===== src/rtl/imm_ext_pkg.sv =====
// Shared definitions for the immediate-extension pipeline: mode encodings
// and the reserved-mode predicate.
package imm_ext_pkg;

  localparam int MODE_W = 3;

  localparam logic [MODE_W-1:0] MODE_SEXT      = 3'd0;
  localparam logic [MODE_W-1:0] MODE_ZEXT      = 3'd1;
  localparam logic [MODE_W-1:0] MODE_UPPER     = 3'd2;
  localparam logic [MODE_W-1:0] MODE_BRANCH    = 3'd3;
  localparam logic [MODE_W-1:0] MODE_HALF_SEXT = 3'd4;

  // Every encoding above HALF_SEXT is reserved and flagged as an error.
  function automatic logic isReserved(input logic [MODE_W-1:0] mode);
    return (mode > MODE_HALF_SEXT);
  endfunction

endpackage


===== src/rtl/imm_ext_core.sv =====
// Purely combinational immediate extender: raw field plus mode in,
// extended value and reserved-mode flag out.
module imm_ext_core
  import imm_ext_pkg::*;
#(
  parameter int IN_W  = 16,
  parameter int OUT_W = 32
) (
  input  logic [IN_W-1:0]   in_imm,
  input  logic [MODE_W-1:0] in_mode,
  output logic [OUT_W-1:0]  data,
  output logic              err
);

  localparam int HALF_W = IN_W / 2;

  if (OUT_W < IN_W + 2) begin : g_badWidth
    $error("imm_ext_core: OUT_W must be at least IN_W+2");
  end

  logic [OUT_W-1:0] w_sext;

  always_comb begin
    w_sext = {{(OUT_W-IN_W){in_imm[IN_W-1]}}, in_imm};
    data   = '0;
    err    = isReserved(in_mode);
    case (in_mode)
      MODE_SEXT:      data = w_sext;
      MODE_ZEXT:      data = {{(OUT_W-IN_W){1'b0}}, in_imm};
      MODE_UPPER:     data = {in_imm, {(OUT_W-IN_W){1'b0}}};
      // The branch offset is word-scaled; the top two sign bits fall off.
      MODE_BRANCH:    data = {w_sext[OUT_W-3:0], 2'b00};
      MODE_HALF_SEXT: data = {{(OUT_W-HALF_W){in_imm[HALF_W-1]}}, in_imm[HALF_W-1:0]};
      default:        data = '0;
    endcase
  end

endmodule


===== src/rtl/imm_ext_pipe.sv =====
// Immediate extender behind a valid/ready stage with one output register
// and one skid entry, plus a saturating reserved-mode error counter.
module imm_ext_pipe
  import imm_ext_pkg::*;
#(
  parameter int IN_W  = 16,
  parameter int OUT_W = 32
) (
  input  logic              clk,
  input  logic              rst_n,
  input  logic              in_valid,
  output logic              in_ready,
  input  logic [IN_W-1:0]   in_imm,
  input  logic [MODE_W-1:0] in_mode,
  output logic              out_valid,
  input  logic              out_ready,
  output logic [OUT_W-1:0]  out_data,
  output logic              out_err,
  output logic [7:0]        err_cnt
);

  logic [OUT_W-1:0] w_extData;
  logic             w_extErr;
  logic             w_accept;
  logic             w_outXfer;
  logic             w_skidNext;

  logic             r_outValid;
  logic [OUT_W-1:0] r_outData;
  logic             r_outErr;
  logic             r_skidValid;
  logic [OUT_W-1:0] r_skidData;
  logic             r_skidErr;
  logic             r_inReady;
  logic [7:0]       r_errCnt;

  imm_ext_core #(
    .IN_W  (IN_W),
    .OUT_W (OUT_W)
  ) u_core (
    .in_imm  (in_imm),
    .in_mode (in_mode),
    .data    (w_extData),
    .err     (w_extErr)
  );

  assign w_accept  = in_valid && r_inReady;
  assign w_outXfer = r_outValid && out_ready;
  // The skid only fills when the output register is occupied and stalled.
  assign w_skidNext = r_skidValid ? !w_outXfer
                                  : (w_accept && r_outValid && !w_outXfer);

  always_ff @(posedge clk or negedge rst_n) begin
    if (!rst_n) begin
      r_outValid  <= 1'b0;
      r_outData   <= '0;
      r_outErr    <= 1'b0;
      r_skidValid <= 1'b0;
      r_skidData  <= '0;
      r_skidErr   <= 1'b0;
      r_inReady   <= 1'b0;
    end else begin
      r_inReady   <= !w_skidNext;
      r_skidValid <= w_skidNext;
      if (r_skidValid) begin
        if (w_outXfer) begin
          r_outData <= r_skidData;
          r_outErr  <= r_skidErr;
        end
      end else if (w_accept) begin
        if (!r_outValid || w_outXfer) begin
          r_outValid <= 1'b1;
          r_outData  <= w_extData;
          r_outErr   <= w_extErr;
        end else begin
          r_skidData <= w_extData;
          r_skidErr  <= w_extErr;
        end
      end else if (w_outXfer) begin
        r_outValid <= 1'b0;
      end
    end
  end

  always_ff @(posedge clk or negedge rst_n) begin
    if (!rst_n) begin
      r_errCnt <= 8'd0;
    end else if (w_outXfer && r_outErr && (r_errCnt != 8'hFF)) begin
      r_errCnt <= r_errCnt + 8'd1;
    end
  end

  assign in_ready  = r_inReady;
  assign out_valid = r_outValid;
  assign out_data  = r_outData;
  assign out_err   = r_outErr;
  assign err_cnt   = r_errCnt;

endmodule


===== config.mk =====
export PLATFORM = asap7
export DESIGN_NAME = imm_ext_pipe
export DESIGN_NICKNAME = d
export VERILOG_FILES = /design/src/rtl/imm_ext_pkg.sv /design/src/rtl/imm_ext_core.sv /design/src/rtl/imm_ext_pipe.sv
export SDC_FILE = /design/constraint.sdc
export NUM_CORES = 1
export LEC_CHECK = 0
export ABC_CLOCK_PERIOD_IN_PS = 298
export BUFFER_PORTS_ARGS = -buffer_cell BUFx2_ASAP7_75t_R
export CORE_MARGIN = 1
export CORE_UTILIZATION = 58
export CORNER = TC
export CTS_CLUSTER_SIZE = 30
export DETAILED_ROUTE_END_ITERATION = 10
export PLACE_DENSITY = 0.82
export SETUP_SLACK_MARGIN = 30.0
export SLEW_MARGIN = 5
export SYNTH_ARGS = -nofsm -noshare
export SYNTH_HDL_FRONTEND = slang
export SYNTH_HIERARCHICAL = 1
export SYNTH_MINIMUM_KEEP_SIZE = 0
export SYNTH_SLANG_ARGS = --single-unit

===== constraint.sdc =====
# times in ps, capacitances in fF
create_clock -name clk -period 298 [get_ports clk]
set_clock_uncertainty 10 [all_clocks]
set_input_delay 44.7 -clock clk [delete_from_list [all_inputs] [get_ports clk]]
set_output_delay 44.7 -clock clk [all_outputs]
set_load 10 [all_outputs]

== Word-level counts from Yosys, hierarchy flattened ==
Cells that the tools add are included.
Word-level totals
  register bits after elaboration: 77
  output and inout port bits: 43
  word-level logic and storage cells: 49
  bits of input ports: 23
Operators by class
  $add $sub $neg: 1
  reductions and logical operators: 17
  eq/ne operators: 7
  muxes and demuxes: 13
  bitwise logic cells: 2
  magnitude comparators: 1
Operator list (number)
  $pmux 32 s5: 1
  $mux 32: 4
  $reduce_and 3->1: 3
  $add 8x1->8 const B: 1
  $mux 1: 8
  $ne 8x8->1 const B: 1
  $eq 3x2->1 const B: 2
  $logic_and 1x1->1: 6
  $reduce_bool 2->1: 3
  $eq 3x1->1 const B: 1
  $eq 3x3->1 const B: 1
  $gt 3x3->1 const B: 1
  $logic_not 1->1: 3
  $logic_not 3->1: 1
  $ne 2x1->1 const B: 1
  $ne 2x2->1 const B: 1
  $not 1->1: 2
  $logic_or 1x1->1: 1

== Longest topological paths before layout ==
Gate-level depths: netlist (run 1).
  depth after elaboration: 5
  depth in mapped cells: 9
  depth with buffers taken out: 8

== Modules after synthesis ==
The synthesis (run 1) kept the hierarchy.
By module, submodules not included
  imm_ext_pipe: seq. area each 29.189 µm², area each 56.425 µm², cells an instance 386, times used 1
  imm_ext_core: seq. area each 0.000 µm², area each 5.453 µm², cells an instance 51, times used 1

== Worst setup path before layout (run 1) ==
No wires, ideal clock.
  path type: in2reg
  start: input in_mode[0]
  end: register r_outData[24], in the netlist out_data[24]
  library setup time: 8.3 ps
  data arrival time: 249.7 ps
  buffers on the path: 2
  cell stages on the path: 9
  slack: 30.0 ps
  cell sequence: BUFx3 > NOR2x1 > AO32x2 > BUFx6f > AO21x2 > NAND2x1 > OA21x2 > AND3x1 > AOI21x1
On the way
  cells in the longest elaborated chain, start to end: 5
  elaborated cells between the ends (all ways): 9
  those cells by class: eq/ne (4); mux (4); reduce/logical (1)
RTL lines
  start, declared: line imm_ext_pipe.sv:14  | input logic [MODE_W-1:0] in_mode,
  $eq 3x3->1 (tied with other cells): line imm_ext_core.sv:27  | case (in_mode)
  $pmux 32 s5 *: line imm_ext_core.sv:27
  net w_extData[24]: line imm_ext_pipe.sv:22  | logic [OUT_W-1:0] w_extData;
  $mux 32 *: line imm_ext_pipe.sv:71  | if (!r_outValid || w_outXfer) begin
  $mux 32 *: line imm_ext_pipe.sv:70  | end else if (w_accept) begin
  $mux 32 *: line imm_ext_pipe.sv:65  | if (r_skidValid) begin
  end signal, assigned: line imm_ext_pipe.sv:67  | r_outData <= r_skidData;
  end signal, assigned: line imm_ext_pipe.sv:73  | r_outData <= w_extData;
  end, declared: line imm_ext_pipe.sv:29  | logic [OUT_W-1:0] r_outData;
The timed path passes the listed nets; every way through them passes the cells marked *. The select of a mux whose other input is x is not followed.
A chain may end at the register's enable or synchronous reset.

== Worst setup path in the final report (run 1) ==
  start: register r_outErr, in the netlist out_err
  end: output out_err
RTL lines
  start, declared: line imm_ext_pipe.sv:30  | logic r_outErr;
  start signal, assigned: line imm_ext_pipe.sv:68  | r_outErr <= r_skidErr;
  start signal, assigned: line imm_ext_pipe.sv:74  | r_outErr <= w_extErr;
  end, declared: line imm_ext_pipe.sv:18  | output logic out_err,
No word-level cell between the ends.

==> results of run 1 <==
## registers in the layout, summed over array words and instances, names as in the netlist
| signal | count |
|---|---|
| err_cnt | 8 |
| out_err | 1 |
| r_skidErr | 1 |
| out_data | 32 |
| r_skidValid | 1 |
| out_valid | 1 |
| r_skidData | 32 |
| in_ready | 1 |
## metal layers
metal  up-vias  wire (um)  track usage
M7           -          0            0
M6           0          0            0
M5           0         48       0.0407
M4          48        157       0.0302
M3         336        594        0.197
M1        1705          -            -
M2        2433        420        0.229
## critical path: stages (launching register included)
cell and delay (ps):
DFFASRHQNx1 81, INVx1 22, BUFx2 41
## synth_stat cells, types with 9 or more instances
library cell / number / area share
BUFx2: 15 / 0.018
NAND2x1: 38 / 0.054
INVx1: 47 / 0.033
AO21x1: 40 / 0.057
AND3x1: 34 / 0.048
OA21x2: 40 / 0.066
AO21x2: 10 / 0.016
AO221x1: 9 / 0.021
AOI21x1: 32 / 0.060
DFFASRHQNx1: 77 / 0.47
NOR2x1: 40 / 0.057
## path summary, 6_finish.rpt
| path | startpoint | end | slack, ps |
|---|---|---|---|
| worst max register to register | out_valid | out_data[29] | 37 |
| min in group clk | in_imm[0] | r_skidData[0] | 10 |
| worst min register to register | out_data[17] | out_data[17] | 46 |
| worst max-delay path | out_err | out_err | 34 |
| worst min-delay path | rst_n | err_cnt[6] | 7 |
| max in group asynchronous | rst_n | r_skidData[15] | 182 |
## cell type report
cell class,count,area share
inverter,51,0.0311
tap,74,0.0291
timing repair buffer,95,0.105
multi-input combinational,280,0.375
sequential,77,0.394
tie,77,0.0455
clock buffer,15,0.0207
## cells in the final DEF, fill, tap and decap left out, drive strengths merged
| master | n |
|---|---|
| AND2 | 8 |
| AND3 | 34 |
| AND5 | 2 |
| AO21 | 50 |
| AO22 | 2 |
| AO221 | 9 |
| AO31 | 1 |
| AO32 | 8 |
| AOI21 | 32 |
| BUF | 110 |
| DFFASRHQN | 77 |
| INV | 51 |
| NAND2 | 38 |
| NOR2 | 40 |
| OA21 | 40 |
| OAI21 | 3 |
| OAI22 | 1 |
| OR2 | 3 |
| OR3 | 2 |
| OR4 | 6 |
| OR5 | 1 |
| TIEHI | 77 |
## power by group
part	internal (uW)	total [uW]	switching, uW
logic	18.4	56.2	37.8
registers	253	253	0.952
clock network	84.2	183	99.1
## timing repair
action	CTS	global route
endpoints found under the setup margin	17	42
gates resized for setup	1	3
endpoints found under the hold margin	46	13
hold buffers	3	1
setup buffers	3	6
gates cloned	0	0
## kinds of logic (layout without fill, tap and decap cells)
family	Yosys count	count (layout)
compound gates	146	146
other cells	1	77
buf+inv	79	161
simple gates	134	134
flops	77	77
## per-stage QoR
stage	instances	instance area (um2)
5_1_grt	669	74.1
3_3_place_gp	641	71.3
2_1_floorplan	513	65.2
4_1_cts	662	73.3
3_5_place_dp	641	71.3
6_report	669	74.1
==> summary.txt, run 1 <==
GRT
  – Vias in the first global route: about 4.1k
  – GRT Overall Usage: 0.100
  – First-pass GRT wire length: a little under 2000 um
  – Global route total overflow: 0
  – Largest net degree at the start of global routing: 78

Clocking
  – CTS tree: done
  – H-Tree Depth: 3
  – Clock slew at reported path FFs: approximately 36 ps
  – Root Buffer: BUFx2
  – CTS Buf Count: 9
  – Clock buffer depth: 2
  – Clock latency reported for the late side of the worst-skew pair: roughly 64 ps
  – Sinks on Clock Net: a little under 80

Status
  – Status: completed

STA
  – Worst-Margin Slew: 239 ps
  – Rel. slew slack: 0.254
  – Fin crit period: around 260 ps
  – Final Hold Vio Count: 0
  – Setup tns final: 0 ps
  – Slew Viols, Final: 0
  – Final Cycle Share: 0.887
  – RSZ-0062 raised after global routing: true
  – Setup Viol. Count Final: 0
  – Hold_ws: 7.27 ps
  – Fmax achieved: 3780 MHz
  – Fin worst setup slack: about 34 ps

Power and ir drop
  – Power Dens Cells: 6660 mW/mm2
  – Maximum VDD drop: about 0.003 V
  – Leakage power: ~0.066 uW
  – Overall Power: a little under 500 uW

Synthesis
  – Syn Std Cell Area: around 62 um2
  – Compound-cell area share of the yosys netlist: 0.252
  – Simple-gate share of the synthesized area: 0.197
  – Flops & latches, synth: between 70 and 80
  – Mean post-synth cell area: 0.142 um2
  – Post-Syn Instances: ~440
  – Xor-xnor portion of the synthesized cell area: 0
  – Yosys warning count: 33
  – Main synth FF type: DFFASRHQNx1
  – Sequential-to-total area share from yosys stat: 0.472
  – Largest family of logic cells by synthesized area: compound AO/OA/AOI/OAI gates
  – Yosys cell types: 32
  – Async S/R FF share, synth: 1.00
  – Adder-cell share of the synthesized area: 0

Placed design
  – IO Port Bufs: 65
  – Placement Setup Slack: roughly 4.4 ps
  – Post-DP HPWL: 858 um
  – Placer congestion estimate: roughly 0.55

Die
  – CORE AREA: roughly 100 um2
  – Row count: 37
  – Die span in y: ~12 um
  – Initial Util: 0.604
  – Die X: approximately 12 um
  – # IOs: 66
  – Die Area: around 150 um2

Route
  – Via-to-Cell Ratio: about 6.8
  – Routed wire length: between 1000 and 1500 um
  – Vias: between 4k and 5k
  – 1st-iter DRT viols: 133
  – Residual DRC: 0
  – Routed length per instance: between 1.5 and 2 um
  – 1st-pass router iterations: 4
  – Post-DRT Antenna Nets: 0

Finish
  – Final layout net count: ~610
  – Area Growth Syn to Fin: 19.7%
  – Final core utilization: 0.722
  – Register Area: about 29 um2
  – Share of cells above drive strength 1: 0.301
  – Diode count: 0
  – Fill cell count: 527
  – Multi-input logic area: between 20 and 30 um2

Worst setup path
  – Critical path arrival: roughly 210 ps
  – Crit path kind: reg2out
  – FF-to-FF path depth: 6
  – Crit-path max FO: 4
  – Data required time at the worst endpoint: around 240 ps
  – Crit. End Element: output port
  – Worst setup SP type: register

Hold path
  – Hold Path Class: in2async

Flow run
  – Max-capacitance violation count: 0
No activity file was read; power rests on OpenSTA's default activity.
==> run 2, diff against run 1 <==
- REMOVE_ABC_BUFFERS: unset -> 1
==> summary.txt, run 2 (synthesis gave the netlist of run 1 again) <==
Status
  – Status: completed

STA
  – Setup Viol. Count Final: 0 (unchanged)
  – Worst-Margin Slew: 133 ps (-105 ps)
  – Fin crit period: 266 ps (+1.28 ps)
  – Rel. slew slack: 0.583 (+0.329)
  – Slew Viols, Final: 0 (unchanged)
  – Final Hold Vio Count: 0 (unchanged)
  – RSZ-0062 raised after global routing: true
  – Fmax achieved: 3760 MHz (-0.48%)
  – Fin worst setup slack: 32.3 ps (-1.28 ps)
  – Final Cycle Share: 0.892 (+0.00429)

Route
  – 1st-pass router iterations: 5 (+1)
  – Residual DRC: 0 (unchanged)
  – Post-DRT Antenna Nets: 0 (unchanged)
  – Vias: 4,646 (+2.7%)
  – DR WL M3: 609 um (+2.5%)
  – Max layer used: M5
  – Routed wire length: 1250 um (+2.3%)
  – Via-to-Cell Ratio: 6.90 (+2.1%)
  – 1st-iter DRT viols: 145 (+9.0%)
  – M2 WL: 422 um (+0.48%)
  – DR WL M4: 161 um (+2.5%)
  – Routed length per instance: 1.86 um (+1.7%)

Worst setup path
  – Data required time at the worst endpoint: 350 ps (+107 ps)
  – Critical-path cell list: BUFx6f, BUFx10, NAND2x1, OA21x2, AND3x1, AOI21x1
  – Critical path arrival: 318 ps (+108 ps)
  – Worst Path Buf+Inv: 2 (unchanged)
  – Crit path kind: reg2reg
  – Worst flop-to-flop path startpoint: r_skidValid
  – WP depth: 6 (+4)
  – Worst setup SP type: register
  – R2r setup slk: 32 ps (-5 ps)
  – FF-to-FF End: out_data[10]
  – Crit-path max FO: 67 (+63)
  – CP endpoint: out_data[10]
  – Worst setup startpoint: r_skidValid
  – Worst path max stage delay: 73 ps (-8 ps)
  – FF-to-FF path depth: 6 (unchanged)
  – Crit. End Element: register
  – Top cell family by delay on the critical path: flip-flops
  – CP max-delay cell: DFFASRHQNx1

Power and ir drop
  – Leakage power: 0.0681 uW (+2.9%)
  – Maximum VDD drop: 0.00312 V (+5.2%)
  – Power Dens Cells: 6780 mW/mm2 (+1.8%)

Die
  – Initial Util: 0.604 (unchanged)
  – Die X: 12.3 um (unchanged)
  – Die Area: 152 um2 (unchanged)
  – Row count: 37 (unchanged)
  – CORE AREA: 102 um2 (unchanged)
  – Die span in y: 12.3 um (unchanged)
  – # IOs: 66 (unchanged)

Clocking
  – Clock latency reported for the late side of the worst-skew pair: 67 ps (+3 ps)
  – CTS tree: done
  – H-Tree Depth: 3 (unchanged)
  – Clock slew at reported path FFs: 36 ps (about the same)
  – Clock buffer depth: 2 (unchanged)
  – Root Buffer: BUFx2
  – CTS Buf Count: 9 (unchanged)
  – Sinks on Clock Net: 77 (unchanged)

Finish
  – Fill cell count: 538 (+2.1%)
  – Diode count: 0 (unchanged)
  – Most frequent cells in the layout: DFFASRHQNx1, TIEHIx1, BUFx2
  – Final layout net count: 617 (+0.49%)
  – Area Growth Syn to Fin: 21.1%
  – Final core utilization: 0.731 (+0.00882)
  – Share of cells above drive strength 1: 0.307 (+0.00634)

Placed design
  – Post-DP HPWL: 871 um (+1.6%)
  – Placement Setup Slack: 1.07 ps (-3.29 ps)
  – Placer congestion estimate: 0.586 (+6.0%)
  – IO Port Bufs: 65 (unchanged)

GRT
  – Global route total overflow: 0 (unchanged)
  – Vias in the first global route: 4,257 (+2.9%)
  – Largest net degree at the start of global routing: 68 (-13%)
  – GRT Overall Usage: 0.101 (+0.000590)
  – First-pass GRT wire length: 1990 um (+0.76%)

Flow run
  – Max-capacitance violation count: 0 (unchanged)

Hold path
  – Hold Path Class: in2reg
## run 2: timing repair
item	4_1_cts	5_1_grt
gates resized for setup	2	8
setup buffers	3	7
hold buffers	3	1
cloned	0	0
setup endpoints to repair	34	37
endpoints found under the hold margin	28	6
## run 2: worst min-delay path by stage
stage | from | to | slack (ps) | cells past startpoint
2_1_floorplan | rst_n | err_cnt[0] | 14 | 0
3_3_place_gp | out_data[12] | out_data[12] | 47 | 1
5_1_grt | in_valid | out_valid | 3 | 3
4_1_cts | rst_n | out_data[3] | 1 | 2
3_5_place_dp | out_data[14] | out_data[14] | 48 | 1
6_report | in_imm[1] | r_skidData[1] | 9 | 3
## run 2: stage by stage
stage | power, uW | hold WS [ps] | instance area [um2] | setup TNS [ps] | instances
3_3_place_gp | 317 | 47.5 | 71.8 | 0 | 643
2_1_floorplan | 296 | 13.5 | 62.6 | -18846 | 485
3_5_place_dp | 318 | 48.2 | 71.8 | 0 | 643
4_1_cts | 506 | 1.20 | 74.1 | 0 | 665
5_1_grt | 522 | 2.89 | 75.0 | 0 | 673
6_report | 508 | 9.11 | 75.0 | 0 | 673
## run 2: worst min-delay path, stage by stage
cell    delay (ps)
BUFx2           17
AND2x2          21
AO21x1          21
## run 2: power breakdown
part | leakage [uW] | switching [uW] | total (uW) | internal, uW
sequential | 0.0155 | 0.926 | 253 | 252
clock | 0.00203 | 106 | 198 | 91.7
combinational | 0.0505 | 37.8 | 57.6 | 19.7
## run 2: area by class of cell
type,count,area (um2),area share
sequential,77,29.2,0.389
multi-input combinational,280,27.8,0.371
timing repair buffer,98,8.41,0.112
tie,77,3.37,0.0449
inverter,51,2.30,0.0307
tap,74,2.16,0.0288
clock buffer,14,1.56,0.0208
clock inverter,2,0.146,0.00195
## run 2: routing by layer
metal	vias to the layer above	track usage
M7	-	0
M6	0	0
M5	0	0.0402
M4	58	0.0299
M3	367	0.197
M2	2509	0.234
M1	1712	-
==> run 3, diff against run 2 <==
- BUFFER_PORTS_ARGS: -buffer_cell BUFx2_ASAP7_75t_R -> unset
- CORE_UTILIZATION: 58 -> 63
- DONT_BUFFER_PORTS: unset -> 1
- PLACE_DENSITY: 0.82 -> 0.81
==> summary.txt, run 3 (synthesis gave the netlist of run 1 again) <==
GRT
  – Vias in the first global route: 4,177 (-1.9%)
  – GRT Overall Usage: 0.112 (+0.0106)
  – Largest net degree at the start of global routing: 76 (+12%)
  – Global route total overflow: 0 (unchanged)
  – First-pass GRT wire length: 2010 um (+1.0%)

Placed design
  – Placer congestion estimate: 0.530 (-9.5%)
  – Placement Setup Slack: 25.2 ps (+24.1 ps)
  – Placed Cells: 574 (-11%)
  – DP Area: 66.7 um2 (-7.0%)
  – Post-DP HPWL: 799 um (-8.3%)
  – IO Port Bufs: 0 (-100%)

Route
  – Post-DRT Antenna Nets: 0 (unchanged)
  – Routed length per instance: 1.99 um (+7.1%)
  – 1st-iter DRT viols: 153 (+5.5%)
  – Residual DRC: 0 (unchanged)
  – Vias: 4,567 (-1.7%)
  – Via-to-Cell Ratio: 7.19 (+4.2%)
  – Routed wire length: 1260 um (+1.0%)
  – 1st-pass router iterations: 4 (-1)

Finish
  – Multi-input logic area: 27.8 um2 (-0.21%)
  – Share of cells above drive strength 1: 0.268 (-0.0390)
  – Diode count: 0 (unchanged)
  – Final Cell Area: 71.9 um2 (-4.0%)
  – Fill cell count: 521 (-3.2%)
  – Final layout net count: 581 (-5.8%)
  – Register Area: 29.2 um2 (unchanged)
  – Fin cells: 635 (-5.6%)
  – Most frequent cells in the layout: DFFASRHQNx1, TIEHIx1, BUFx2
  – Area Growth Syn to Fin: 16.2%

STA
  – Hold_ws: 6.45 ps (-2.66 ps)
  – Worst-Margin Slew: 115 ps (-17.9 ps)
  – Setup tns final: 0 ps (unchanged)
  – RSZ-0062 raised after global routing: false
  – Final Hold Vio Count: 0 (unchanged)
  – Slew Viols, Final: 0 (unchanged)
  – Final Cycle Share: 0.893 (+0.00162)
  – Fin crit period: 266 ps (+0.482 ps)
  – Rel. slew slack: 0.639 (+0.0559)
  – Setup Viol. Count Final: 0 (unchanged)
  – Fmax achieved: 3760 MHz (-0.18%)
  – Fin worst setup slack: 31.8 ps (-0.482 ps)

Clocking
  – H-Tree Depth: 3 (unchanged)
  – Clock slew at reported path FFs: 38 ps (about the same)
  – Clock latency reported for the late side of the worst-skew pair: 66 ps (about the same)
  – Clock buffer depth: 2 (unchanged)
  – CTS tree: done
  – CTS Buf Count: 9 (unchanged)
  – Root Buffer: BUFx2
  – Sinks on Clock Net: 77 (unchanged)

Power and ir drop
  – Maximum VDD drop: 0.00239 V (-23%)
  – Net Sw Frac: 0.313 (+0.0287)
  – Reg power frac: 0.530 (+0.032)
  – Power Dens Cells: 6630 mW/mm2 (-2.2%)
  – Logic pwr share: 0.118 (+0.005)
  – Switching power: 149 uW (+3.3%)
  – Leakage power: 0.0626 uW (-8.1%)
  – Internal power: 327 uW (-9.9%)
  – Clk pwr share: 0.351 (-0.038)

Worst setup path
  – Critical-path cell list: BUFx10, NAND2x1, OA21x2, AND3x1, AOI21x1
  – Crit. End Element: register
  – Worst path max stage delay: 84 ps (+11 ps)
  – CP max-delay cell: DFFASRHQNx1
  – Crit-path max FO: 66 (-1.5%)
  – Critical path arrival: 317 ps (about the same)
  – Worst setup SP type: register
  – R2r setup slk: 32 ps (about the same)
  – Data required time at the worst endpoint: 349 ps (about the same)
  – Crit path kind: reg2reg

Die
  – Die Area: 142 um2 (-6.7%)
  – Die span in y: 11.9 um (-3.4%)
  – Row count: 36 (-2.7%)
  – CORE AREA: 96.1 um2 (-6.3%)
  – Die X: 11.9 um (-3.4%)
  – Initial Util: 0.644 (+0.0405)
  – # IOs: 66 (unchanged)

Hold path
  – Hold Path Class: in2reg

Status
  – Status: completed

Flow run
  – Max-capacitance violation count: 0 (unchanged)
[run 3: cell types whose count changed in the layout (fill, tap and decap cells not counted), sizes merged]
| cell | change |
|---|---|
| BUF | -39 |
| INV | +3 |
[run 3: what timing repair did]
action                                  in CTS  in global routing
hold buffers                                33                  3
setup buffers                                0                  9
pin swaps                                    0                  0
endpoints found under the setup margin       2                 38
endpoints found under the hold margin      114                  4
gates cloned                                 0                  0
[run 3: power groups by stage]
stage | clock network, uW | registers, uW | logic [uW]
2_1_floorplan | 0 | 263 | 33.5
6_report | 167 | 253 | 56.4
3_3_place_gp | 0 | 262 | 37.0
4_1_cts | 168 | 253 | 54.2
5_1_grt | 177 | 253 | 59.2
3_5_place_dp | 0 | 262 | 37.5
[run 3: stage by stage]
step / util / total power [uW]
after floorplan: - / 296
after global placement: 0.695 / 299
after detailed placement: 0.695 / 300
after CTS: 0.736 / 475
after global routing: 0.749 / 489
final: 0.749 / 477
[run 3: layer usage]
layer  wire length (um)  GRT usage  up-vias
M5                   51     0.0344        0
M3                  617      0.216      386
M2                  419      0.265     2491
M6                    0          0        0
M7                    0          0        -
M1                    -          -     1640
M4                  174     0.0344       50
[run 3: final cells by class]
| cell class | count | share of cell area |
|---|---|---|
| Clock buffer | 11 | 0.0130 |
| Tap cell | 72 | 0.0292 |
| Tie cell | 77 | 0.0468 |
| Clock inverter | 5 | 0.00568 |
| Timing Repair Buffer | 62 | 0.0807 |
| Multi-Input combinational cell | 280 | 0.386 |
| Sequential cell | 77 | 0.406 |
| Inverter | 51 | 0.0328 |
[run 3: path summary, 6_finish.rpt]
check	startpoint	to	cells after the start
max	r_skidValid	out_data[28]	5
min	in_imm[0]	r_skidData[0]	3
max reg2reg	r_skidValid	out_data[28]	5
min reg2reg	out_data[9]	out_data[9]	1
max in group asynchronous	rst_n	r_skidData[0]	6
min in group asynchronous	rst_n	out_data[0]	5
[run 3: critical path: cells and delay by family (launching register included)]
family	cells	cell delay (ps)
DFF	1	84
and+or+nand+nor	2	59
buffers and inverters	1	47
AOI/OAI and AO/OA	2	36
